===== config.mk =====
export PLATFORM = ihp-sg13g2
export DESIGN_NAME = mux2_rr_arbiter
export DESIGN_NICKNAME = d
export VERILOG_FILES = /design/src/rtl/mux2_arb_pkg.sv /design/src/rtl/mux2_bus.sv /design/src/rtl/mux2_rr_arbiter.sv
export SDC_FILE = /design/constraint.sdc
export NUM_CORES = 1
export LEC_CHECK = 0
export ABC_AREA = 1
export BUFFER_PORTS_ARGS = -buffer_cell sg13g2_buf_2
export CAP_MARGIN = 10
export CORE_MARGIN = 24
export CORE_UTILIZATION = 30
export DETAILED_ROUTE_END_ITERATION = 7
export PLACE_DENSITY = 0.63
export SLEW_MARGIN = 0
export SYNTH_ARGS = -nofsm -noshare
export SYNTH_HDL_FRONTEND = slang
export SYNTH_SLANG_ARGS = --single-unit

===== constraint.sdc =====
create_clock -name clk -period 2 [get_ports clk]
set_input_delay 0.1 -clock clk [delete_from_list [all_inputs] [get_ports clk]]
set_output_delay 0.1 -clock clk [all_outputs]
set_load 0.01 [all_outputs]

===== src/rtl/mux2_arb_pkg.sv =====
// Shared constants for the two-requester round-robin mux arbiter:
// FSM state codes and the output source tags.
package mux2_arb_pkg;

  localparam logic [1:0] IDLE = 2'd0;
  localparam logic [1:0] GNT0 = 2'd1;
  localparam logic [1:0] GNT1 = 2'd2;

  localparam logic SRC_IN0 = 1'b0;
  localparam logic SRC_IN1 = 1'b1;

endpackage


===== src/rtl/mux2_bus.sv =====
// Behavioural 2:1 bus multiplexer; sel = 0 routes a0, sel = 1 routes a1.
module mux2_bus #(
  parameter int W = 9
) (
  input  logic         sel,
  input  logic [W-1:0] a0,
  input  logic [W-1:0] a1,
  output logic [W-1:0] y
);

  assign y = sel ? a1 : a0;

endmodule


===== src/rtl/mux2_rr_arbiter.sv =====
// Round-robin, packet-aware arbiter sharing one 2:1 mux between two valid/ready
// requesters, with a burst cap and a one-entry registered output stage.
module mux2_rr_arbiter
  import mux2_arb_pkg::*;
#(
  parameter int WIDTH     = 8,
  parameter int MAX_BURST = 4
) (
  input  logic             clk,
  input  logic             rst,
  input  logic             in0_valid,
  input  logic [WIDTH-1:0] in0_data,
  input  logic             in0_last,
  output logic             in0_ready,
  input  logic             in1_valid,
  input  logic [WIDTH-1:0] in1_data,
  input  logic             in1_last,
  output logic             in1_ready,
  output logic             out_valid,
  output logic [WIDTH-1:0] out_data,
  output logic             out_last,
  output logic             out_src,
  input  logic             out_ready,
  output logic [1:0]       grant
);

  localparam int CW = $clog2(MAX_BURST + 1);
  localparam logic [CW-1:0] CAP = CW'(MAX_BURST);

  logic [1:0]       state, state_nxt;
  logic             ptr, ptr_nxt;
  logic [CW-1:0]    cnt, cnt_nxt, cnt_inc;
  logic [WIDTH-1:0] sel_data;
  logic             sel_last;
  logic             sel_valid, other_valid;
  logic             out_free, accept, release_gnt;

  assign grant     = {state == GNT1, state == GNT0};
  assign out_free  = ~out_valid | out_ready;
  assign in0_ready = grant[0] & out_free;
  assign in1_ready = grant[1] & out_free;

  mux2_bus #(.W(WIDTH + 1)) u_bus (
    .sel (grant[1]),
    .a0  ({in0_last, in0_data}),
    .a1  ({in1_last, in1_data}),
    .y   ({sel_last, sel_data})
  );

  assign sel_valid   = grant[1] ? in1_valid : in0_valid;
  assign other_valid = grant[1] ? in0_valid : in1_valid;
  assign accept      = sel_valid & (in0_ready | in1_ready);

  // cnt_inc is the ordinal of the beat being accepted, saturating at the cap
  assign cnt_inc     = (cnt == CAP) ? cnt : cnt + CW'(1);
  assign release_gnt = accept & (sel_last | ((cnt_inc == CAP) & other_valid));

  // The released side's valid was just consumed by the accepted beat, so with
  // the other side idle the arbiter drops back to IDLE and re-arbitrates.
  always_comb begin
    state_nxt = state;
    cnt_nxt   = cnt;
    ptr_nxt   = ptr;
    case (state)
      IDLE: begin
        cnt_nxt = '0;
        if (in0_valid & in1_valid) state_nxt = ptr ? GNT1 : GNT0;
        else if (in0_valid)        state_nxt = GNT0;
        else if (in1_valid)        state_nxt = GNT1;
      end
      GNT0, GNT1: begin
        if (release_gnt) begin
          ptr_nxt   = ~grant[1];
          cnt_nxt   = '0;
          state_nxt = other_valid ? (grant[1] ? GNT0 : GNT1) : IDLE;
        end else if (accept) begin
          cnt_nxt = cnt_inc;
        end
      end
      default: state_nxt = IDLE;
    endcase
  end

  always_ff @(posedge clk or posedge rst) begin
    if (rst) begin
      state <= IDLE;
      ptr   <= SRC_IN0;
      cnt   <= '0;
    end else begin
      state <= state_nxt;
      ptr   <= ptr_nxt;
      cnt   <= cnt_nxt;
    end
  end

  // Output stage: reload on accept, otherwise empty once the consumer takes it
  always_ff @(posedge clk or posedge rst) begin
    if (rst) begin
      out_valid <= 1'b0;
      out_data  <= '0;
      out_last  <= 1'b0;
      out_src   <= SRC_IN0;
    end else if (accept) begin
      out_valid <= 1'b1;
      out_data  <= sel_data;
      out_last  <= sel_last;
      out_src   <= grant[1] ? SRC_IN1 : SRC_IN0;
    end else if (out_ready) begin
      out_valid <= 1'b0;
    end
  end

endmodule


==> key figures, run 1 <==
Power and ir drop
  – Fraction of power consumed by the clock network: about an eighth
  – Register share of total power: 49.9%
  – Psw: approximately 490 uW
  – Pwr dens: ~680 mW/mm2
  – Leakage power: between 0.2 and 0.25 uW
  – Switching part of the total: 32.7%
  – Peak VDD IR: ~2200 uV
  – Cell Int Power: 1000 uW
  – Power share of the combinational group: between 30% and 40%

Die
  – Die Width: ~130 um
  – Initial Util: between 30 and 40%
  – Row count: 19
  – Top Ports: 38
  – Die area: around 0.016 mm2
  – Die Height: about 130 um
  – # Taps: 0
  – Core Box Area: ~0.0055 mm2

Clock tree
  – Setup repair bufs after CTS: 0
  – Hold buffers post-CTS: 0
  – Root buf cell: buf_4
  – Clock Latency Late Sink: between 0.15 and 0.2 ns
  – # resized after CTS: 0
  – CTS sink cnt: 17
  – CTS Buf Count: 5
  – Clock buffer depth: 2
  – Clock Pin Slew Worst Setup and Hold Paths: 0.04 ns
  – H-tree levels: 2
  – CTS tree: done

STA
  – Fin crit share: a little under two thirds
  – Worst-Margin Slew: between 0.2 and 0.25 ns
  – TNS Setup: 0 ns
  – Setup WS post-layout: between 0.7 and 0.8 ns
  – Hold Vio Cnt, Final: 0
  – Clock skew: about 0.0046 ns
  – RSZ-0062 raised after global routing: false
  – F_max: roughly 780 MHz
  – Pins Over Slew Limit: 0
  – Rel. slew slack: 91.5%
  – Endpoints failing setup: 0
  – Max-fanout violation count: 0
  – Hold_ws: 0.140 ns
  – Tmin final: 1.28 ns

Routing
  – Metal3 routed WL: ~1.9 mm
  – Metal2 Wirelength: around 2.0 mm
  – Drt via density: 5.29
  – Routed Antenna Nets: 0
  – Total number of vias: 900
  – Wire length per cell: approximately 23 um
  – DR pass1 iterations: 4
  – Metal4 wire length: between 10 and 15 um
  – 1st-iter DRT viols: between 50 and 60
  – DRC viols: 0
  – Routed WL: 3.88 mm

Setup path
  – Worst setup EP type: flop
  – FF-to-FF setup slack: ~0.72 ns
  – Worst path required time: 2.07 ns
  – Worst Path Buf+Inv: 1
  – Crit start category: flop
  – Setup CP Type: flop to flop
  – Worst path slowest cell: dfrbpq_1
  – Max stage delay on crit path: 0.25 ns
  – Crit path max-delay family: simple AND/OR/NAND/NOR gates
  – Critical Path AT: around 1.4 ns
  – CP cell instances: nand2_2, nor2_2, nand2_2, nand2_2, buf_1, nand2_2, nand2_2, nand3_1, nand2_1
  – Top cell by count, worst path: nand2_2
  – Crit path max fanout: 8

Finish
  – Final instance area: between 0.002 and 0.0025 mm2
  – FF+latch area: around 830 um2
  – Area of the multi-input gates: between 700 and 800 um2
  – Area delta synth->final: 22.0%
  – Final nets: around 190
  – Fill cell count: between 300 and 400
  – N_diodes: 0
  – Share of cells above drive strength 1: between 30 and 40%

Global route
  – Largest net degree at the start of global routing: 9
  – Gr usage total: roughly 3.5%
  – GRT overflow: 0
  – First-pass GRT wire length: about 6 mm
  – Vias in the first global route: 977
  – Initial antenna violation count: 0

Synth
  – Post-synth net total: approximately 150
  – Yosys warns: 1
  – Synth Cell Area: ~0.0018 mm2
  – Post-Syn Instances: 124
  – Synth Area per Inst: ~14 um2
  – Synth Register Bits: 17
  – Seq/Total Area, Yosys: between 40% and 50%
  – Post-synth cell types: 18

Hold path
  – Min-delay worst type: input pin to flop

Place
  – GPL Wtd Cong: about 0.55
  – Area of placed instances: around 0.0021 mm2
  – Dpl ws: ~0.74 ns
  – Detailed placement HPWL: roughly 3.3 mm
  – Port bufs: 37

Flow run
  – MaxCap Viol Count: 0

Run status
  – Status: finished, final reports clean
cells in the mapped netlist, drive strengths merged:
master / n / area, um2
nand2b: 11 / 116
nand2: 24 / 200
inv: 14 / 81.6
xnor2: 1 / 14.5
nand4: 1 / 10.9
a21oi: 11 / 105
o21ai: 14 / 127
dfrbpq: 17 / 833
nor2: 17 / 134
nand3: 9 / 81.6
buf: 5 / 76.2
per-stage QoR:
stage / total power (uW) / util, % / std cells
floorplan: 1140 / - / 124
global placement: 1310 / 37.8 / 162
CTS: 1510 / 39.4 / 170
finish: 1490 / 39.4 / 170
detailed placement: 1320 / 37.8 / 162
global route: 1600 / 39.4 / 170
layer usage:
layer / part of all wire, % / GRT usage [%] / vias up
Metal5: 0 / 0 / -
Metal4: 0.33 / 0 / 0
Metal3: 49 / 6.31 / 4
Metal2: 51 / 7.95 / 395
Metal1: - / - / 501
layout by cell type, fill, tap and decap left out:
master / instances
buf_4: 5
a21oi_1: 10
o21ai_1: 14
nor2_1: 14
nand2b_1: 8
a21oi_2: 1
nand2_2: 7
nand3_1: 9
inv_1: 16
nand2_1: 17
buf_2: 37
xnor2_1: 1
nand2b_2: 3
inv_4: 1
dfrbpq_1: 17
buf_1: 6
nor2_2: 3
nand4_1: 1
worst reg2reg max path: stages, from the launching register on:
cell      delay (ns)
dfrbpq_1        0.25
nand2_2         0.14
nor2_2          0.10
nand2_2         0.09
nand2_2         0.08
buf_1           0.18
nand2_2         0.15
nand2_2         0.06
nand3_1         0.07
nand2_1         0.04
path summary, 6_finish.rpt:
path / start / to / depth (start not counted)
worst min-delay path: out_ready / out_valid$_DFFE_PP0P_ / 4
worst min register to register: ptr$_DFFE_PP0P_ / ptr$_DFFE_PP0P_ / 2
worst max register to register: state[1]$_DFFE_PP0P_ / state[0]$_DFFE_PP0P_ / 9
worst max-delay path: state[1]$_DFFE_PP0P_ / state[0]$_DFFE_PP0P_ / 9
min in group asynchronous: rst / out_data[5]$_DFFE_PP0P_ / 2
max in group asynchronous: rst / out_src$_DFFE_PP0P_ / 3
power groups by stage:
stage / clock network (uW) / registers (uW) / logic (uW)
finish: 179 / 741 / 566
global route: 201 / 754 / 647
CTS: 186 / 742 / 577
detailed placement: 0 / 747 / 571
global placement: 0 / 742 / 566
floorplan: 0 / 756 / 389
kinds of logic (layout without fill, tap and decap cells):
logic type / count (synthesis) / after routing / share of synthesized area (%)
and+or+nand+nor: 62 / 62 / 30.5
AOI/OAI and AO/OA: 25 / 25 / 13.0
buffers and inverters: 19 / 65 / 8.87
DFF: 17 / 17 / 46.8
xor gates and xnor gates: 1 / 1 / 0.815
flip-flops by register name (all words and copies together), names as in the netlist:
name / count
out_valid: 1
out_data: 8
out_last: 1
ptr: 1
cnt: 3
state: 2
out_src: 1
layout make-up:
cell class	count	area share, %
Timing Repair Buffer	43	17.5
Multi-Input combinational cell	88	36.3
Clock buffer	5	3.34
Inverter	14	3.76
Sequential cell	17	38.3
Clock inverter	3	0.752
Power figures use the tool's default switching activity.
==> inputs of run 2 (changes only) <==
--- a/config.mk
+++ b/config.mk
@@ -11,7 +11,7 @@
 export CORE_MARGIN = 24
 export CORE_UTILIZATION = 30
 export DETAILED_ROUTE_END_ITERATION = 7
-export PLACE_DENSITY = 0.63
+export PLACE_DENSITY = 0.65
 export SLEW_MARGIN = 0
 export SYNTH_ARGS = -nofsm -noshare
 export SYNTH_HDL_FRONTEND = slang
==> constraint.sdc (replaced) <==
create_clock -name clk -period 1.15 [get_ports clk]
set_input_delay 0.0575 -clock clk [delete_from_list [all_inputs] [get_ports clk]]
set_output_delay 0.0575 -clock clk [all_outputs]
set_load 0.01 [all_outputs]
==> run 2 against run 1 <==
  * First-iteration DRC count down 46%
  * Via count up 1.4%
  * Clock-buffer cell count unchanged
  * Design area is 3.9% higher
  * Register-to-register slack got worse by 0.60 ns
  * Flip-flop and latch count did not move
  * Die area unchanged
  * Setup slack got worse by 0.60 ns
  * Non-clock buffer count rose by 9
  * Sequential power rose by 74%
  * Total power rose by 79%
  * Hold slack worse by 0.035 ns
  * Critical path type unchanged
  * Critical endpoint is now out_data[6]$_DFFE_PP0P_
  * Largest cell class unchanged
  * Largest power group unchanged
  * Highest routed layer unchanged
==> key figures, run 2 (synthesis results as in run 1) <==
Global route
  – Initial antenna violation count: 0
  – Vias in the first global route: 974
  – First-pass GRT wire length: 5.93 mm
  – GRT overflow: 0
  – Gr usage total: approximately 3.5%
  – Largest net degree at the start of global routing: 9

Setup path
  – Reg2reg start: state[1]$_DFFE_PP0P_
  – Worst path required time: 1.21 ns
  – Crit start category: flop
  – Crit path max fanout: 8
  – Setup CP Type: flop to flop
  – FF-to-FF End: out_data[6]$_DFFE_PP0P_
  – Worst R2R Path Depth: 8
  – Worst setup EP type: flop
  – FF-to-FF setup slack: between 0.1 and 0.15 ns
  – Critical Path AT: between 1 and 1.5 ns

Routing
  – Metal4 wire length: ~11 um
  – DR pass1 iterations: 4
  – Drt via density: ~5
  – Metal2 Wirelength: about 2.3 mm
  – DRC viols: 0
  – 1st-iter DRT viols: 31
  – Wire length per cell: ~22 um
  – Routed WL: slightly below 4 mm
  – Total number of vias: 913
  – Routed Antenna Nets: 0
  – Metal3 routed WL: ~1.6 mm

STA
  – Fin crit share: between 80% and 90%
  – TNS Setup: 0 ns
  – Tmin final: between 1 and 1.5 ns
  – Clock skew: around 0.0047 ns
  – Endpoints failing setup: 0
  – Pins Over Slew Limit: 0
  – F_max: 973 MHz
  – Worst-Margin Slew: 0.234 ns
  – Max-fanout violation count: 0
  – Hold Vio Cnt, Final: 0
  – Setup WS post-layout: 0.122 ns
  – RSZ-0062 raised after global routing: false
  – Hold_ws: 0.106 ns
  – Rel. slew slack: about nine tenths

Power and ir drop
  – Power share of the combinational group: around two fifths
  – Leakage power: 0.213 uW
  – Peak VDD IR: between 10000 and 15000 uV
  – Cell Int Power: roughly 1800 uW
  – Register share of total power: between 40 and 50%
  – Pwr dens: about 1200 mW/mm2
  – Psw: between 800 and 900 uW
  – Switching part of the total: 32.3%
  – Fraction of power consumed by the clock network: between 10% and 20%

Place
  – GPL Wtd Cong: between 0.5 and 0.6
  – Dpl ws: roughly 0.093 ns
  – Detailed placement HPWL: between 3 and 4 mm
  – Port bufs: 37

Die
  – Die Width: 125 um
  – Die area: ~0.016 mm2
  – Die Height: ~130 um
  – Row count: 19
  – Initial Util: roughly 32%
  – Top Ports: 38
  – Core Box Area: about 0.0055 mm2
  – # Taps: 0

Clock tree
  – CTS sink cnt: 17
  – Clock Pin Slew Worst Setup and Hold Paths: 0.04 ns
  – CTS Buf Count: 5
  – CTS tree: done
  – Clock buffer depth: 2
  – H-tree levels: 2
  – Hold buffers post-CTS: 0
  – Clock Latency Late Sink: around 0.19 ns
  – Root buf cell: buf_4

Finish
  – Area delta synth->final: 26.8%
  – Most flop-heavy register: out_data
  – Share of cells above drive strength 1: about a third
  – N_diodes: 0
  – Most frequent cells in the layout: buf_2, nand2_1, inv_1, dfrbpq_1
  – Largest registers: out_data: 8 flops, cnt: 3 flops, state: 2 flops
  – Final nets: approximately 200
  – Post-layout util: approximately two fifths
  – Number of flip-flops in the largest register: 8
  – Leading cell type in the layout, fill and taps excluded: buf_2

Flow run
  – MaxCap Viol Count: 0

Run status
  – Status: finished, final reports clean

Hold path
  – HP Start: in1_data[2]
  – Worst hold path depth: 3
  – Hold EP: out_data[2]$_DFFE_PP0P_
  – Min-delay worst type: input pin to flop
==> run 2: per-layer routing <==
| layer | track usage (%) | vias up | share of wire [%] |
|---|---|---|---|
| Metal2 | 8.81 | 394 | 59 |
| Metal3 | 5.54 | 2 | 41 |
| Metal4 | 0 | 0 | 0.28 |
| Metal5 | 0 | - | 0 |
| Metal1 | - | 517 | - |
==> run 2: worst max-delay path by stage <==
stage / from / end / slack, ns / cells past startpoint
2_1_floorplan: state[0]$_DFFE_PP0P_ / cnt[2]$_DFFE_PP0P_ / 0.23 / 7
3_5_place_dp: state[1]$_DFFE_PP0P_ / state[0]$_DFFE_PP0P_ / 0.09 / 8
5_1_grt: state[1]$_DFFE_PP0P_ / out_data[6]$_DFFE_PP0P_ / 0.0002 / 8
3_3_place_gp: state[1]$_DFFE_PP0P_ / state[0]$_DFFE_PP0P_ / 0.10 / 8
4_1_cts: state[1]$_DFFE_PP0P_ / out_data[6]$_DFFE_PP0P_ / 0.06 / 8
6_report: state[1]$_DFFE_PP0P_ / out_data[6]$_DFFE_PP0P_ / 0.12 / 8
==> run 2: area by class of cell <==
type                       count  area [um2]
sequential                    17         835
timing repair buffer          52         463
fill                         364        3260
clock inverter                 3        16.3
multi-input combinational     88         789
clock buffer                   5        72.6
inverter                      14        81.6
==> run 2: power by group through the flow <==
stage,sequential (uW),combinational (uW),clock (uW)
detailed placement,1300,1040,0
global placement,1290,1020,0
global route,1320,1200,347
CTS,1290,1050,320
finish,1290,1060,313
floorplan,1310,676,0
==> run 2: stage by stage <==
stage / instance area (um2) / instances / power, uW
2_1_floorplan: 1780 / 124 / 1990
3_3_place_gp: 2130 / 166 / 2310
3_5_place_dp: 2130 / 166 / 2340
4_1_cts: 2220 / 174 / 2670
5_1_grt: 2260 / 179 / 2860
6_report: 2260 / 179 / 2670
==> run 2: what timing repair did <==
action,in CTS,in global routing
hold endpoints to repair,0,0
setup endpoints to repair,0,7
setup buffers,0,5
gates resized for setup,0,1
==> run 2: critical path: stages, from the launching register on <==
cell,delay (ns)
dfrbpq_1,0.25
nand2_2,0.10
nor2_2,0.09
nand2_2,0.08
nand2_2,0.07
buf_8,0.09
buf_2,0.11
nor2_1,0.04
a21oi_1,0.07
==> inputs of run 3 (changes only) <==
--- a/config.mk
+++ b/config.mk
@@ -9,10 +9,11 @@
 export BUFFER_PORTS_ARGS = -buffer_cell sg13g2_buf_2
 export CAP_MARGIN = 10
 export CORE_MARGIN = 24
-export CORE_UTILIZATION = 30
+export CORE_UTILIZATION = 46
 export DETAILED_ROUTE_END_ITERATION = 7
-export PLACE_DENSITY = 0.65
+export PLACE_DENSITY = 0.87
 export SLEW_MARGIN = 0
 export SYNTH_ARGS = -nofsm -noshare
 export SYNTH_HDL_FRONTEND = slang
+export SYNTH_HIERARCHICAL = 1
 export SYNTH_SLANG_ARGS = --single-unit
==> run 3 against run 2 <==
  * Clock-buffer cell count unchanged
  * Critical endpoint is now state[0]$_DFFE_PP0P_
  * Utilization increased by 20 points
  * Setup slack got worse by 0.088 ns
  * Sequential power about the same
  * Total power increased by 5.3%
  * Maximum frequency decreased by 7.9%
==> key figures, run 3 <==
Run status
  – Status: finished, final reports clean

Synth
  – Main flop type after synthesis: dfrbpq_1
  – Synth Area per Inst: around 16 um2
  – Synth Cell Area: approximately 0.0019 mm2
  – Synth Register Bits: 17
  – Top cells by area, synth: dfrbpq_1, nand2_2, nand2_1, mux2_1, nand3_1
  – Seq/Total Area, Yosys: between 40% and 50%
  – Post-synth cell types: 19
  – Post-Syn Instances: 120
  – Top-count cell post-synth: nand2_1
  – Post-synth net total: around 140
  – Synth top cells by count: nand2_1, nand2_2, dfrbpq_1
  – Leading area contributor after synthesis: dfrbpq_1
  – Share of the synthesized area in the top cell type: a little over two fifths
  – Yosys warns: 4

Setup path
  – FF-to-FF End: state[0]$_DFFE_PP0P_
  – Crit start category: flop
  – Crit path max fanout: 7
  – Worst R2R Path Depth: 8
  – Worst setup EP type: flop
  – Setup CP Type: flop to flop
  – FF-to-FF setup slack: approximately 0.034 ns
  – Reg2reg start: state[0]$_DFFE_PP0P_
  – Critical Path AT: 1.19 ns
  – CP cell instances: inv_4, nor2_2, nand3_1, nand2_2, nand2_2, nand2_2, nand3_1, nand2_1
  – Worst path required time: between 1 and 1.5 ns
  – Worst Path Buf+Inv: 1
  – Top cell by count, worst path: nand2_2
  – Crit path max-delay family: simple AND/OR/NAND/NOR gates
  – Max stage delay on crit path: between 0.2 and 0.25 ns
  – Worst path slowest cell: dfrbpq_2

Finish
  – Share of cells above drive strength 1: about 45%
  – Most frequent cells in the layout: buf_2, nand2_1, nand2_2
  – Area delta synth->final: 23.1%
  – Final instance area: 0.00234 mm2
  – Largest registers: out_data: 8 flops, cnt: 3 flops, state: 2 flops
  – N_diodes: 0
  – Number of flip-flops in the largest register: 8
  – Final nets: 195
  – Leading cell type in the layout, fill and taps excluded: buf_2
  – Most flop-heavy register: out_data
  – Fill cell count: between 200 and 250

Routing
  – Routed WL: 4.12 mm
  – DR pass1 iterations: 4
  – 1st-iter DRT viols: 56
  – DRC viols: 0
  – Routed Antenna Nets: 0
  – Wire length per cell: around 24 um
  – Drt via density: between 5 and 6
  – Total number of vias: 933

Clock tree
  – Root buf cell: buf_2
  – CTS sink cnt: 17
  – H-tree levels: 2
  – Clock Latency Late Sink: about 0.19 ns
  – Clock Pin Slew Worst Setup and Hold Paths: 0.06 ns
  – CTS Buf Count: 5
  – CTS tree: done
  – Clock buffer depth: 2

Hold path
  – Worst hold path depth: 4
  – Hold EP: out_data[3]$_DFFE_PP0P_
  – HP Start: in0_data[3]
  – Min-delay worst type: input pin to flop

Power and ir drop
  – Pwr dens: 1200 mW/mm2
  – Leakage power: 0.113 uW
  – Peak VDD IR: 21400 uV
  – Pwr Total: approximately 2800 uW

Die
  – Die Width: about 110 um
  – Die Height: around 110 um
  – Core Box Area: around 0.0039 mm2
  – Top Ports: 38
  – Die area: roughly 0.013 mm2
  – Initial Util: 49.2%
  – # Taps: 0
  – Row count: 16

STA
  – Pins Over Slew Limit: 0
  – Fin crit share: between 90% and 100%
  – F_max: about 900 MHz
  – Max-fanout violation count: 0
  – Endpoints failing setup: 0
  – Rel. slew slack: between 90% and 100%
  – TNS Setup: 0 ns
  – Clock skew: 0.00545 ns
  – Hold Vio Cnt, Final: 0
  – Worst-Margin Slew: about 0.24 ns
  – Tmin final: ~1.1 ns
  – Hold_ws: approximately 0.14 ns

Global route
  – GRT overflow: 0
  – Largest net degree at the start of global routing: 9
  – Initial antenna violation count: 0
  – First-pass GRT wire length: 6.08 mm
  – Vias in the first global route: between 900 and 1000
  – Gr usage total: 4.62%

Flow run
  – MaxCap Viol Count: 0

Place
  – Area of placed instances: approximately 0.0022 mm2
  – GPL Wtd Cong: ~0.54
  – Port bufs: 37
  – Detailed placement HPWL: roughly 3.4 mm
run 3: changes by cell type in the layout (fill, tap and decap cells not counted), moves of 5 or more:
cell,change
buf_1,-6
nand2b_1,-8
a21oi_1,-9
mux2_1,+9
nor2_1,-8
buf_2,+5
o21ai_1,-9
buf_4,-5
nand2_2,+15
nand2_1,+10
run 3: final cells by class:
cell class / count / area [um2] / share of cell area [%]
Sequential cell: 17 / 836 / 35.8
Multi-Input combinational cell: 87 / 882 / 37.7
Clock buffer: 5 / 45.4 / 1.94
Clock inverter: 3 / 16.3 / 0.698
Timing Repair Buffer: 47 / 443 / 18.9
Inverter: 14 / 116 / 4.97
run 3: layer usage:
layer   wire length [um]  vias to the layer above  global-route usage (%)  part of all wire [%]
Metal1                 -                      494                       -                     -
Metal2              2220                      411                    11.9                    54
Metal3              1760                       28                    7.13                    43
Metal4               133                        0                       0                   3.2
Metal5                 0                        -                       0                     0
run 3: power breakdown:
group	switching (uW)	internal [uW]	total, uW
Combinational	670	588	1260
Clock	135	94.1	229
Sequential	120	1200	1320
run 3: through the flow:
step,utilization [%],instances,worst slack [ns]
global route,60.6,173,-0.0443
detailed placement,57.7,161,-0.00827
global placement,57.7,161,0.0890
finish,60.6,173,0.0345
CTS,59.3,169,0.00741
floorplan,-,120,0.177
run 3: worst reg2reg max path: stages (launching register included):
cell and delay [ns]:
dfrbpq_2 0.22, inv_4 0.04, nor2_2 0.08, nand3_1 0.19, nand2_2 0.13, nand2_2 0.15
nand2_2 0.06, nand3_1 0.08, nand2_1 0.05
run 3: repair_timing:
item                                    CTS  global route
gates resized for setup                   1             2
pin swaps                                 0             1
endpoints found under the setup margin    2             5
hold buffers                              0             0
setup buffers                             0             4
run 3: kinds of logic (layout without fill, tap and decap cells):
kind of cell / count (synthesis) / after routing / share of synthesized area, %
xor+xnor: 1 / 1 / 0.764
flops: 17 / 17 / 43.8
buf+inv: 16 / 69 / 9.74
simple gates: 70 / 70 / 33.4
mux: 9 / 9 / 8.60
compound gates: 7 / 7 / 3.63
run 3: worst max-delay path by stage:
stage / from / endpoint / slack, ns / cells past startpoint
2_1_floorplan: state[1]$_DFFE_PP0P_ / state[1]$_DFFE_PP0P_ / 0.18 / 11
3_3_place_gp: state[1]$_DFFE_PP0P_ / state[1]$_DFFE_PP0P_ / 0.09 / 8
3_5_place_dp: state[1]$_DFFE_PP0P_ / cnt[2]$_DFFE_PP0P_ / -0.008 / 8
4_1_cts: state[0]$_DFFE_PP0P_ / cnt[2]$_DFFE_PP0P_ / 0.007 / 9
5_1_grt: state[0]$_DFFE_PP0P_ / cnt[1]$_DFFE_PP0P_ / -0.04 / 10
6_report: state[0]$_DFFE_PP0P_ / state[0]$_DFFE_PP0P_ / 0.03 / 8
